## src/rtl/ksa_if.sv

```systemverilog
// Handshake, key and S-RAM port bundle for the key-scheduling block.
interface ksa_if;
  logic        en;
  logic        rdy;
  logic [23:0] key;
  logic [7:0]  addr;
  logic [7:0]  rddata;
  logic [7:0]  wrdata;
  logic        wren;

  // ksa side: consumes start/key/read data, drives status and RAM controls
  modport slave (
    input  en,
    input  key,
    input  rddata,
    output rdy,
    output addr,
    output wrdata,
    output wren
  );

  // Requester / RAM side
  modport master (
    output en,
    output key,
    output rddata,
    input  rdy,
    input  addr,
    input  wrdata,
    input  wren
  );
endinterface

```

## src/rtl/ksa.sv

```systemverilog
// RC4 key-scheduling pass over a 256x8 S RAM: for i=0..255,
// j += S[i] + key[i mod 3]; swap S[i], S[j]. Six cycles per iteration.
module ksa (
  input  logic  clk,
  input  logic  rst,
  ksa_if.slave  bus
);

  localparam int unsigned DW = 8;
  localparam int unsigned KW = 24;
  localparam int unsigned CW = 2;

  typedef enum logic [2:0] {
    IDLE  = 3'd0,
    RD_I  = 3'd1,
    CAP_I = 3'd2,
    RD_J  = 3'd3,
    CAP_J = 3'd4,
    WR_I  = 3'd5,
    WR_J  = 3'd6
  } state_e;

  state_e        state_q, state_d;
  logic [DW-1:0] i_q, i_d;
  logic [DW-1:0] j_q, j_d;
  logic [CW-1:0] k3_q, k3_d;
  logic [KW-1:0] key_q, key_d;
  logic [DW-1:0] si_q, si_d;
  logic [DW-1:0] sj_q, sj_d;
  logic [DW-1:0] addr_q, addr_d;
  logic [DW-1:0] wrdata_q, wrdata_d;
  logic          wren_q, wren_d;
  logic          rdy_q, rdy_d;
  logic [DW-1:0] key_byte_c;

  // State register
  always_ff @(posedge clk) begin
    if (rst) state_q <= IDLE;
    else     state_q <= state_d;
  end

  // Next-state: one cycle per non-idle state, loop until i wraps past 255
  always_comb begin
    state_d = state_q;
    case (state_q)
      IDLE:    if (bus.en) state_d = RD_I;
      RD_I:    state_d = CAP_I;
      CAP_I:   state_d = RD_J;
      RD_J:    state_d = CAP_J;
      CAP_J:   state_d = WR_I;
      WR_I:    state_d = WR_J;
      WR_J:    state_d = (i_q == DW'(255)) ? IDLE : RD_I;
      default: state_d = IDLE;
    endcase
  end

  // Datapath: index counters, captured key and the two swap operands
  always_comb begin
    i_d   = i_q;
    j_d   = j_q;
    k3_d  = k3_q;
    key_d = key_q;
    si_d  = si_q;
    sj_d  = sj_q;
    case (k3_q)
      CW'(0):  key_byte_c = key_q[23:16];
      CW'(1):  key_byte_c = key_q[15:8];
      default: key_byte_c = key_q[7:0];
    endcase
    case (state_q)
      IDLE: begin
        if (bus.en) begin
          key_d = bus.key;
          i_d   = '0;
          j_d   = '0;
          k3_d  = '0;
        end
      end
      CAP_I: begin
        si_d = bus.rddata;
        j_d  = j_q + bus.rddata + key_byte_c;
      end
      CAP_J: sj_d = bus.rddata;
      WR_J: begin
        if (i_q != DW'(255)) begin
          i_d  = i_q + DW'(1);
          k3_d = (k3_q == CW'(2)) ? CW'(0) : k3_q + CW'(1);
        end
      end
      default: ;
    endcase
  end

  // Outputs computed from the upcoming state so the registered copies line up with it
  always_comb begin
    addr_d   = addr_q;
    wrdata_d = wrdata_q;
    wren_d   = 1'b0;
    rdy_d    = (state_d == IDLE);
    case (state_d)
      RD_I: addr_d = i_d;
      RD_J: addr_d = j_d;
      WR_I: begin
        addr_d   = i_d;
        wrdata_d = sj_d;
        wren_d   = 1'b1;
      end
      WR_J: begin
        addr_d   = j_d;
        wrdata_d = si_d;
        wren_d   = 1'b1;
      end
      default: ;
    endcase
  end

  // Datapath and output registers
  always_ff @(posedge clk) begin
    if (rst) begin
      i_q      <= '0;
      j_q      <= '0;
      k3_q     <= '0;
      key_q    <= '0;
      si_q     <= '0;
      sj_q     <= '0;
      addr_q   <= '0;
      wrdata_q <= '0;
      wren_q   <= 1'b0;
      rdy_q    <= 1'b1;
    end else begin
      i_q      <= i_d;
      j_q      <= j_d;
      k3_q     <= k3_d;
      key_q    <= key_d;
      si_q     <= si_d;
      sj_q     <= sj_d;
      addr_q   <= addr_d;
      wrdata_q <= wrdata_d;
      wren_q   <= wren_d;
      rdy_q    <= rdy_d;
    end
  end

  assign bus.rdy    = rdy_q;
  assign bus.addr   = addr_q;
  assign bus.wrdata = wrdata_q;
  assign bus.wren   = wren_q;

endmodule

```

## src/flat_wrapper.sv

```systemverilog
// flat-port wrapper written by rule: the top's interface ports become plain ports
module ksa_flat 
  (clk, rst, bus_en, bus_key, bus_rddata, bus_rdy, bus_addr, bus_wrdata, bus_wren);
  ksa_if bus_i ();
  input  logic clk;
  input  logic rst;
  input wire logic [$bits(bus_i.en)-1:0] bus_en;
  input wire logic [$bits(bus_i.key)-1:0] bus_key;
  input wire logic [$bits(bus_i.rddata)-1:0] bus_rddata;
  output wire logic [$bits(bus_i.rdy)-1:0] bus_rdy;
  output wire logic [$bits(bus_i.addr)-1:0] bus_addr;
  output wire logic [$bits(bus_i.wrdata)-1:0] bus_wrdata;
  output wire logic [$bits(bus_i.wren)-1:0] bus_wren;
  assign bus_i.en = bus_en;
  assign bus_i.key = bus_key;
  assign bus_i.rddata = bus_rddata;
  assign bus_rdy = bus_i.rdy;
  assign bus_addr = bus_i.addr;
  assign bus_wrdata = bus_i.wrdata;
  assign bus_wren = bus_i.wren;
  ksa u_core (.clk(clk), .rst(rst), .bus(bus_i));
endmodule
```

## config.mk

```make
export PLATFORM = ihp-sg13g2
export DESIGN_NAME = ksa_flat
export DESIGN_NICKNAME = d
export VERILOG_FILES = /design/src/rtl/ksa_if.sv /design/src/rtl/ksa.sv /design/src/flat_wrapper.sv
export SDC_FILE = /design/constraint.sdc
export NUM_CORES = 1
export LEC_CHECK = 0
export BUFFER_PORTS_ARGS = -buffer_cell sg13g2_buf_2
export CORE_ASPECT_RATIO = 1.25
export CORE_MARGIN = 18
export CORE_UTILIZATION = 55
export DETAILED_ROUTE_END_ITERATION = 6
export GPL_TIMING_DRIVEN = 0
export MAX_ROUTING_LAYER = Metal4
export PLACE_DENSITY = 0.78
export REMOVE_ABC_BUFFERS = 1
export SETUP_SLACK_MARGIN = 0.5
export SLEW_MARGIN = 10
export SYNTH_ARGS = -nofsm -noshare
export SYNTH_HDL_FRONTEND = slang
export SYNTH_SLANG_ARGS = --single-unit
```

## constraint.sdc

```tcl
create_clock -name clk -period 4.6 [get_ports clk]
set_clock_uncertainty 0.2 [all_clocks]
set_input_delay 0.69 -clock clk [delete_from_list [all_inputs] [get_ports clk]]
set_output_delay 0.69 -clock clk [all_outputs]
set_load 0.005 [all_outputs]
```

### Word-level counts from Yosys, hierarchy flattened

Cells that the tools add are included.

| storage, ports and cells | value |
|---|---|
| register bits | 79 |
| input port bits | 35 |
| output and inout port bits | 18 |
| word-level logic and storage cells | 60 |

| operators by class | value |
|---|---|
| add/sub/neg operators | 4 |
| eq/ne operators | 16 |
| mux-type cells | 18 |
| reductions and logical operators | 11 |

Operator list:

| operator | number |
|---|---|
| $pmux W8 S2 | 5 |
| $mux W8 | 5 |
| $pmux W3 S7 | 1 |
| $add A8 B8 Y8 | 2 |
| $eq A3 B3 Y1 const B | 5 |
| $eq A3 B2 Y1 const B | 3 |
| $add A8 B1 Y8 const B | 1 |
| $eq A8 B8 Y1 const B | 1 |
| $ne A8 B8 Y1 const B | 1 |
| $eq A3 B1 Y1 const B | 2 |
| $logic_not A3 Y1 | 2 |
| $mux W2 | 3 |
| $reduce_bool A2 Y1 | 3 |
| $reduce_or A2 Y1 | 3 |
| $pmux W2 S2 | 1 |
| $mux W3 | 1 |
| $reduce_and A3 Y1 | 1 |
| $add A2 B1 Y2 const B | 1 |
| $eq A2 B1 Y1 const B | 1 |
| $eq A2 B2 Y1 const B | 1 |
| $logic_not A2 Y1 | 1 |
| $mux W1 | 2 |
| $ne A2 B1 Y1 const B | 1 |
| $ne A2 B2 Y1 const B | 1 |
| $reduce_and A2 Y1 | 1 |

### Longest topological paths before layout

Gate-level depths: netlist of run 1.

| depth | value |
|---|---|
| word-level depth | 6 |
| mapped depth | 13 |
| depth with buffers taken out | 10 |

### Least setup slack after synthesis of run 1

No wires, ideal clock.

| timing path | value |
|---|---|
| kind | input-to-reg |
| start point | in bus_rddata[1] |
| end point | reg u_core.addr_q[7], in the netlist u_core.bus.addr[7] |
| library setup time | 0.129 ns |
| arrival | 2.010 ns |
| required time | 4.271 ns |
| setup slack | 2.261 ns |
| stages | 13 |
| buffers on the path | 3 |
| path through | buf_1 inv_1 a21oi_1 a221oi_1 nand2b_1 a21o_1 buf_2 a21o_1 buf_2 nand4_1 o21ai_1 or3_1 nand3_1 |

| on the way | value |
|---|---|
| longest elaborated chain between the ends | 4 |

RTL lines:

| what | line | RTL |
|---|---|---|
| start, declared | flat_wrapper.sv:9 | `input wire logic [$bits(bus_i.rddata)-1:0] bus_rddata;` |
| $add A8 B8 Y8 (2 in a row) | ksa.sv:81 | `j_d = j_q + bus.rddata + key_byte_c;` |
| $pmux W8 S2 | ksa.sv:70 | `case (state_q)` |
| $pmux W8 S2 | ksa.sv:100 | `case (state_d)` |
| end signal, assigned | ksa.sv:137 | `addr_q <= addr_d;` |
| end, declared | ksa.sv:30 | `logic [DW-1:0] addr_q, addr_d;` |

Every way passes these cells.
A chain may end at the register's enable or synchronous reset.

### Worst setup path in the final report of run 1

| timing path | value |
|---|---|
| start point | reg u_core.k3_q[1] |
| end point | reg u_core.addr_q[6], in the netlist u_core.bus.addr[6] |

| on the way | value |
|---|---|
| longest elaborated chain between the ends | 5 |
| elaborated cells between the ends (all ways) | 6 |
| those cells by class | 1 x add/sub; 1 x eq/ne; 3 x mux; 1 x reduce/logical |

RTL lines:

| what | line | RTL |
|---|---|---|
| start, declared | ksa.sv:26 | `logic [CW-1:0] k3_q, k3_d;` |
| start signal, assigned | ksa.sv:133 | `k3_q <= k3_d;` |
| $eq A2 B1 Y1 / $logic_not A2 Y1 (equally long branches) | ksa.sv:65 | `case (k3_q)` |
| $pmux W8 S2 * | ksa.sv:65 |  |
| $add A8 B8 Y8 * | ksa.sv:81 |  |
| $pmux W8 S2 * | ksa.sv:70 |  |
| $pmux W8 S2 * | ksa.sv:100 |  |

Every way passes the cells marked *; elsewhere a longest branch is shown, timed or not.

==> results of run 1 <==
## synth_stat cells, types with 7 or more instances
cell type   n  area (um2)
nor3_1     20       181.4
nand3_1    29       263.1
a22oi_1    19       206.1
dfrbpq_1   71        3478
nor2b_1    10       90.72
nor2_1     35       254.0
nand2_1    92       667.7
a21oi_1    65       589.7
a21o_1     10       127.0
xnor2_1    19       275.8
o21ai_1    31       281.2
buf_1      38       275.8
nand2b_1   11       99.79
mux2_1      7       127.0
inv_1      11       59.88
and2_1     18       163.3
## registers in the layout, summed over array words and instances (netlist names)
name	count
u_core.k3_q	2
u_core.j_q	8
u_core.bus.addr	8
u_core.i_q	8
u_core.bus.rdy	1
u_core.state_q	3
u_core.bus.wrdata	8
u_core.si_q	8
u_core.key_q	24
u_core.bus.wren	1
## per-stage QoR
stage | instance area (um2) | power, mW | setup slack (ps) | cells | hold WS, ps
after global placement | 8413 | 1.056 | 1319 | 614 | 83.89
after CTS | 9188 | 1.515 | 1883 | 686 | 98.94
final | 9188 | 1.510 | 1835 | 686 | 95.49
after floorplan | 7942 | 1.006 | 1996 | 562 | 68.96
after detailed placement | 8747 | 1.072 | 1868 | 660 | 90.02
after global routing | 9188 | 1.568 | 1540 | 686 | 115.8
## worst min path at each step
stage | startpoint | to
CTS | u_core.key_q[19] | u_core.key_q[19]
global route | u_core.key_q[5] | u_core.key_q[5]
detailed placement | u_core.key_q[19] | u_core.key_q[19]
global placement | u_core.key_q[0] | u_core.key_q[0]
floorplan | u_core.key_q[0] | u_core.key_q[0]
finish | u_core.key_q[22] | u_core.key_q[22]
## area by class of cell
class	instances	share of cell area [%]
flip-flops and latches	71	37.86
clock buffers	17	4.265
repair buffers	98	8.768
clock inverters	9	0.5332
tie cells	71	5.608
multi-input cells	409	42.32
inverters	11	0.6517
## logic make-up after synthesis
group,Yosys count,share of synthesized area [%]
muxes,8,1.884
other,1,0.09303
xor gates and xnor gates,24,4.466
and+or+nand+nor,247,27.12
buffers and inverters,56,5.489
DFF,71,44.59
AOI/OAI and AO/OA,130,16.36
## critical path, cell delays in order (launching register included)
cell	delay, ps
dfrbpq_1	170
buf_1	160
buf_1	190
buf_1	180
nor2b_1	200
nor3_1	70
o21ai_1	140
nand3_1	160
a22oi_1	220
nand4_1	420
nand3_1	110
a21oi_1	90
nor3_1	200
a221oi_1	120
## report_power, final
group | switching [mW] | internal, mW
clock | 0.176 | 0.268
combinational | 0.109 | 0.0678
sequential | 0.0118 | 0.878
## per-layer routing
metal | global-route usage [%] | share of wire, %
Metal5 | - | 0
Metal2 | 23.32 | 53
Metal4 | 0.09473 | 4.2
Metal3 | 13.59 | 43
==> results.md, run 1 <==
* First DRT Iteration DRCs at 216
* Max clock buf depth at 2
* Distinct cells, synth at 30
* Post-CTS setup buffers at 0
* Wirelength, routed at 15080 um
* Worst setup startpoint: u_core.k3_q[1]
* Clock transition at path regs at 30 ps
* Setup crit start kind: flop
* Tmin final at 2765 ps
* Core ar. at 0.01363 mm2
* CP Data Arrival Time at 2760 ps
* Routed wl Metal4 at 638 um
* R2R Path Start: u_core.k3_q[1]
* WL/cell at 21.98 um
* Fmax at 0.3617 GHz
* Sink Count at 71
* Area of the multi-input gates at 0.003888 mm2
* TritonCTS clock tree: done
* Slew @ Worst Pin at 606.6 ps
* R2r setup slk at 1840 ps
* Synthesis-to-finish area growth at 17.77%
* Synth Register Bits at 71
* Post-Synthesis Cells at 537
* WL Metal2 at 7999 um
* Outcome: finished with violations
* Ys Warns at 1
* Commonest non-fill, non-tap cell in the layout: nand2_1
* CP Max Fanout at 8
* Fraction of the yosys area taken by sequential cells at 44.59%
* Max-slew violations at 0
* Worst setup EP type: flop
* Most frequent cells in the layout: 92 x nand2_1, 71 x dfrbpq_1, 71 x tiehi, 65 x a21oi_1, 52 x buf_2
* Setup crit end: u_core.bus.addr[6]
* Dpl hpwl at 11920 um
* Remaining DRCs at 0
* Cts hold-fix bufs at 0
* H-tree depth at 4
* Failing checks: max-fanout violations
* Skew-Pair Late Insertion Delay at 340 ps
* Mapped cell area at 0.007802 mm2
* Rows at 34
* Root buffer cell: buf_4
* Worst reg-to-reg path cell count at 13
* RSZ-0062 raised after global routing: no
* GR Overflow Total at 0
* Placer Congestion at 0.6068
* Antenna violations before repair at 0
* Via density at 5.875
* I/O pins at 53
* Die Area at 0.02411 mm2
* Post-DRT Antenna Nets at 0
* Post-Syn Area per Cell at 14.53 um2
* Wire length on Metal3 at 6442 um
* Peak supply drop at 2502 uV
* Primary FF master, synth: dfrbpq_1
* Max-cap check violation count at 0
* Pins over their fanout limit at 1
* Setup-failing EPs final at 0
* Starting Density at 57.23%
* TritonCTS Buffers at 17
* Tcrit/Tclk final at 60.10%
* Vias in the first global route at 3978
* Total power density per cell area at 164.4 mW/mm2
* First-pass GRT wire length at 24650 um
* Critical path class: flop to flop
* Min-Delay Path Depth at 2
* Register area at 0.003478 mm2
* Vias at 4030
* Largest net degree at the start of global routing at 17
* Port buffer count at 52
* Die Y at 169.2 um
* Setup TNS at 0 ps
* Total Routing Usage GR at 12.44%
* RR Endpoint: u_core.bus.addr[6]
* Layout cell share with drive strength beyond 1 at 10.50%
* FILL cells at 717
* Hold Path Class: flop to flop
* Worst slew margin at 75.81%
* Net count reported at finish at 714
* Critical Path RT at 4600 ps
* Final core utilization at 67.39%
* Pleak at 314.6 nW
* TritonRoute pass-1 iters at 4
* Hold Vio Cnt, Final at 0
* # Taps at 0
* Die width at 142.5 um
* N_diodes at 0
* Post-CTS Resized at 0
(Power assumes the default switching activity.)
==> run 2: changes to the inputs <==
- ABC_AREA: unset -> 1
- CORE_UTILIZATION: 55 -> 52
- clock period: 4.6 -> 2.25 ns (I/O delays scaled with it)
==> run 2 against run 1 <==
The flow still finishes with violations (max-fanout violations); sequential cell count stayed put; via count shrank 3.8%; cell count increased by 3.4%; clock power rose by 100%; synthesized cell count is 10% lower; highest routed layer unchanged; design area up 0.61%.
==> results.md, run 2 <==
* Metal4 GRT Util at 0.3565%
* Skew-Pair Late Insertion Delay at 330 ps
* Pre-CTS setup slack at -24.47 ps
* TritonCTS clock tree: done
* Pins over their fanout limit at 1
* Die Y at 165.1 um
* Wirelength, routed at 14640 um
* CP Data Arrival Time at 2120 ps
* Port buffer count at 52
* Failing checks: max-fanout violations
* Total power density per cell area at 397.5 mW/mm2
* Tmin final at 2105 ps
* Slew @ Worst Pin at 300.1 ps
* Top Usage Layer GRT: Metal2
* Number of flip-flops in the largest register at 24
* Count leader, synth: inv_1
* Die Area at 0.02299 mm2
* Via density at 5.467
* Max incr delay on CP at 200 ps
* Area of the multi-input gates at 0.002907 mm2
* Setup-failing EPs final at 0
* Die width at 139.3 um
* Fraction of the yosys area taken by sequential cells at 50.18%
* Global Route Metal2 Usage at 25.90%
* Starting Density at 54.09%
* Vias at 3876
* Worst slew margin at 88.03%
* Layout cell share with drive strength beyond 1 at 17.63%
* N_diodes at 0
* Outcome: finished with violations
* Dpl hpwl at 10240 um
* Remaining DRCs at 0
* Sink Count at 71
* FILL cells at 606
* TritonRoute pass-1 iters at 4
* # Taps at 0
* Crit-path most repeated cell: nand2_2
* Min Hold Slack at 16.78 ps
* Commonest non-fill, non-tap cell in the layout: inv_1
* Fin cells at 709
* I/O pins at 53
* Top cells by count, synth: 75 x inv_1, 71 x dfrbpq_1, 62 x o21ai_1
* Placer Congestion at 0.5852
* Critical path class: flop to flop
* Critical Path RT at 2270 ps
* CP Max Fanout at 5
* R2R Path Start: u_core.k3_q[1]
* GR Overflow Total at 0
* Antenna violations before repair at 0
* Pleak at 282.0 nW
* Setup TNS at 0 ps
* Core ar. at 0.01281 mm2
* Post-Syn Area per Cell at 14.35 um2
* Rows at 33
* Primary FF master, synth: dfrbpq_1
* Synth Register Bits at 71
* Most frequent cells in the layout: 79 x inv_1, 71 x tiehi, 69 x dfrbpq_1, 65 x buf_1, 62 x o21ai_1
* Synthesis-to-finish area growth at 33.38%
* H-tree depth at 4
* Placed cell area at 0.007909 mm2
* Worst setup EP type: flop
* Finished Cell Area at 0.009244 mm2
* Cell chain of the critical path: buf_8 -> nor2_2 -> buf_8 -> nand2_2 -> nand3_1 -> buf_1 -> buf_1 -> buf_1 -> and2_1 -> a21o_1 -> xor2_1 -> nand2_2 -> nand2_2 -> nand2_2 -> nand2_2 -> nand2_2 -> nand2_2 -> nand2_1 -> nand3_1 -> nand2_1 -> nand3_1 -> nand2_1
* Root buffer cell: buf_4
* Max-slew violations at 0
* Total Routing Usage GR at 12.76%
* Largest net degree at the start of global routing at 17
* Peak supply drop at 3765 uV
* Hold Path Class: input pin to flop
* First-pass GRT wire length at 23360 um
* Post-DRT Antenna Nets at 0
* Register area at 0.003482 mm2
* Tcrit/Tclk final at 93.55%
* Setup crit start kind: flop
* Distinct cells, synth at 27
* Ranking of synthesized cells by area: dfrbpq_1 50%, o21ai_1 8.1%, a21oi_1 7.6%, inv_1 5.9%, nand2_1 5.8%
* Total power at 3.674 mW
* CP max stage cell: dfrbpq_2
* Fmax at 0.4751 GHz
* Net count reported at finish at 737
* RSZ-0062 raised after global routing: yes
* Worst setup startpoint: u_core.k3_q[1]
* Clock transition at path regs at 30 ps
* WL/cell at 20.65 um
* Final core utilization at 72.15%
* TritonCTS Buffers at 17
* Max clock buf depth at 2
* Mapped cell area at 0.006931 mm2
* First DRT Iteration DRCs at 240
* Max-cap check violation count at 0
* Ys Warns at 1
* Post-synth top area share at 50.18%
* Largest area contributor in the netlist: dfrbpq_1
* Largest Register: u_core.key_q
* Post-Synthesis Cells at 483
* Hold Crit Start: bus_key[16]
* Hold Vio Cnt, Final at 0
* Vias in the first global route at 3783
* Fin worst setup slack at 145.2 ps
* Dpl cells at 612
* Metal3 Usage GRT at 12.23%
## run 2: cell types whose count changed after synthesis, moves of 11 or more
cell | previous run | this run
and2_1 | 18 | 7
buf_1 | 38 | 16
nor3_1 | 20 | 4
nand2_1 | 92 | 55
inv_1 | 11 | 75
o21ai_1 | 31 | 62
nor2_1 | 35 | 53
a22oi_1 | 19 | 5
## run 2: path summary, 6_finish.rpt
| kind | to | slack [ps] | cells after the start |
|---|---|---|---|
| max | u_core.bus.addr[7] | 150 | 22 |
| min reg2reg | u_core.si_q[0] | 90 | 2 |
| min | u_core.key_q[16] | 20 | 3 |
| max reg2reg | u_core.bus.addr[7] | 150 | 22 |
## run 2: what timing repair did
action / 4_1_cts / 5_1_grt
setup buffers: 40 / 8
cloned: 0 / 0
hold buffers: 23 / 0
pin swaps: 17 / 15
setup endpoints to repair: 18 / 26
gates resized for setup: 22 / 22
hold endpoints to repair: 23 / 0
## run 2: logic make-up (layout without fill, tap and decap cells)
logic type | count (synthesis) | count (layout) | share of synthesized area [%]
AOI/OAI and AO/OA | 136 | 136 | 18.66
buffers and inverters | 98 | 254 | 9.058
DFF | 71 | 71 | 50.18
other | 1 | 71 | 0.1047
xor gates and xnor gates | 16 | 16 | 3.351
and+or+nand+nor | 161 | 161 | 18.64
## run 2: power by group
group | internal, mW | switching (mW) | total, mW
Combinational | 0.313 | 0.459 | 0.772
Clock | 0.547 | 0.356 | 0.903
Sequential | 1.94 | 0.0568 | 2.00
Total | 2.80 | 0.872 | 3.67
## run 2: final cells by class
cell class	count	share of cell area [%]
repair buffers	151	15.84
flip-flops and latches	71	37.66
clock buffers	17	4.239
tie cells	71	5.574
multi-input cells	313	31.44
clock inverters	9	0.5299
inverters	77	4.710
## run 2: per-layer routing
metal   part of all wire [%]  wire [um]  vias up
Metal5                     0          0        -
Metal4                   6.3        924        0
Metal3                    38       5568      181
Metal2                    56       8146     1708
Metal1                     -          -     1987
## run 2: critical path, delay by kind of cell, from the launching register on
| kind | cells | cell delay, ps |
|---|---|---|
| compound gates | 1 | 120 |
| flops | 1 | 200 |
| buf+inv | 5 | 400 |
| xor+xnor | 1 | 130 |
| simple gates | 15 | 940 |
==> run 3: changes to the inputs <==
- ABC_AREA: 1 -> unset
- CORE_UTILIZATION: 52 -> 53
- HOLD_SLACK_MARGIN: unset -> 0.08
==> run 3 against run 2 <==
The flow still finishes with violations (max-fanout violations); hold slack better by 82 ps; global-route usage rose by 0.99 points; sequential share of layout area shrank 4.0 points; wire length rose by 21%; worst setup slack got worse by 120 ps; sequential cell count did not move; combinational power decreased by 41%; die area up 7.9%; fmax is 5.3% lower; clock power hardly changed; critical endpoint is now u_core.bus.addr[6]; largest power group unchanged.
==> results.md, run 3 (synthesized netlist as in run 1, its figures left out) <==
* Outcome: finished with violations
* Failing checks: max-fanout violations
* Pins over their fanout limit at 1
* Slew @ Worst Pin at 394.8 ps
* First DRT Iteration DRCs at 341
* I/O pins at 53
* Pre-CTS setup slack at -443.6 ps
* Skew-Pair Late Insertion Delay at 340 ps
* Setup TNS at 0 ps
* Largest net degree at the start of global routing at 17
* Placer Congestion at 0.6181
* Layout cell share with drive strength beyond 1 at 16.87%
* Worst slew margin at 84.26%
* Dpl hpwl at 12340 um
* Tmin final at 2223 ps
* Worst setup EP type: flop
* Wirelength, routed at 17680 um
* Post-DRT Antenna Nets at 0
* Core ar. at 0.01429 mm2
* Largest Register: u_core.key_q
* Setup crit start kind: flop
* Placed cell area at 0.008754 mm2
* Critical path class: flop to flop
* Net count reported at finish at 781
* Peak supply drop at 5362 uV
* H-tree depth at 4
* CP Data Arrival Time at 2220 ps
* First-pass GRT wire length at 27530 um
* Rows at 35
* Max-slew violations at 0
* Commonest non-fill, non-tap cell in the layout: nand2_1
* Hold Vio Cnt, Final at 0
* Root buffer cell: buf_4
* Critical Path RT at 2250 ps
* TritonCTS Buffers at 17
* Max clock buf depth at 2
* Die width at 144.5 um
* Fin worst setup slack at 27.05 ps
* WL/cell at 23.47 um
* Hold Path Class: flop to flop
* Remaining DRCs at 0
* Worst setup startpoint: u_core.k3_q[0]
* Die Area at 0.02481 mm2
* Port buffer count at 52
* Setup crit end: u_core.bus.addr[6]
* Die Y at 171.7 um
* Max-cap check violation count at 0
* Synthesis-to-finish area growth at 32.54%
* Total Routing Usage GR at 13.76%
* R2R Path Start: u_core.k3_q[0]
* GR Overflow Total at 0
* Via density at 6.019
* CP Max Fanout at 6
* Fmax at 0.4499 GHz
* Vias in the first global route at 4256
* Most frequent cells in the layout: 91 x nand2_1, 71 x tiehi, 70 x dfrbpq_1, 66 x buf_2, 60 x a21oi_1
* Total power density per cell area at 307.6 mW/mm2
* R2r setup slk at 30 ps
* Pleak at 314.1 nW
* RR Endpoint: u_core.bus.addr[6]
* Antenna violations before repair at 0
* Setup-failing EPs final at 0
* Number of flip-flops in the largest register at 24
* TritonRoute pass-1 iters at 6
* Vias at 4532
* Tcrit/Tclk final at 98.80%
* Starting Density at 54.60%
* Clock transition at path regs at 30 ps
* # Taps at 0
* TritonCTS clock tree: done
* RSZ-0062 raised after global routing: yes
* Finished Cell Area at 0.01034 mm2
* Sink Count at 71
* N_diodes at 0
* Worst reg-to-reg path cell count at 11
==> run 3: repair_timing <==
item	4_1_cts	5_1_grt
cloned	0	0
hold buffers	32	0
setup buffers	22	12
endpoints found under the hold margin	38	0
endpoints found under the setup margin	51	33
pin swaps	22	22
resized for setup	43	26
==> run 3: per-layer routing <==
metal	vias up	global-route usage [%]	routed length [um]
Metal5	-	-	0
Metal4	0	0.3458	1401
Metal3	243	12.58	6682
Metal2	2035	28.79	9592
Metal1	2254	-	-
==> run 3: power breakdown <==
| group | switching, mW | internal [mW] |
|---|---|---|
| registers | 0.0245 | 1.79 |
| logic | 0.253 | 0.202 |
| clock network | 0.358 | 0.548 |
==> run 3: layout make-up <==
type,instances,area (um2)
Tie cell,71,515.3
Clock buffer,17,391.9
Sequential cell,71,3480
Clock inverter,9,48.99
Inverter,11,61.69
Multi-Input combinational cell,409,3997
Timing Repair Buffer,165,1845
Fill cell,679,3948
==> run 3: worst max-delay path: stages (launching register included) <==
cell	delay [ps]
dfrbpq_2	200
buf_1	130
mux2_1	200
mux2_1	200
o21ai_1	130
nand2_1	140
xnor2_1	250
nand3_1	200
a22oi_1	140
nand3b_1	110
nor3_2	60
a221oi_1	120
==> run 3: through the flow <==
step | hold WS [ps] | util [%] | total power, mW | std cells
floorplan | 68.96 | - | 2.056 | 562
global placement | 84.48 | 58.88 | 2.160 | 614
detailed placement | 91.38 | 61.27 | 2.199 | 661
CTS | 100.6 | 70.62 | 3.167 | 741
global route | 110.9 | 72.37 | 3.301 | 753
finish | 98.45 | 72.37 | 3.180 | 753
==> run 3: worst min path at each step <==
stage,end,slack [ps],cells past startpoint,from
floorplan,u_core.key_q[0],70,2,u_core.key_q[0]
global placement,u_core.key_q[3],80,2,u_core.key_q[3]
detailed placement,u_core.key_q[7],90,2,u_core.key_q[7]
CTS,u_core.key_q[7],100,2,u_core.key_q[7]
global route,u_core.key_q[7],110,2,u_core.key_q[7]
finish,u_core.key_q[2],100,2,u_core.key_q[2]
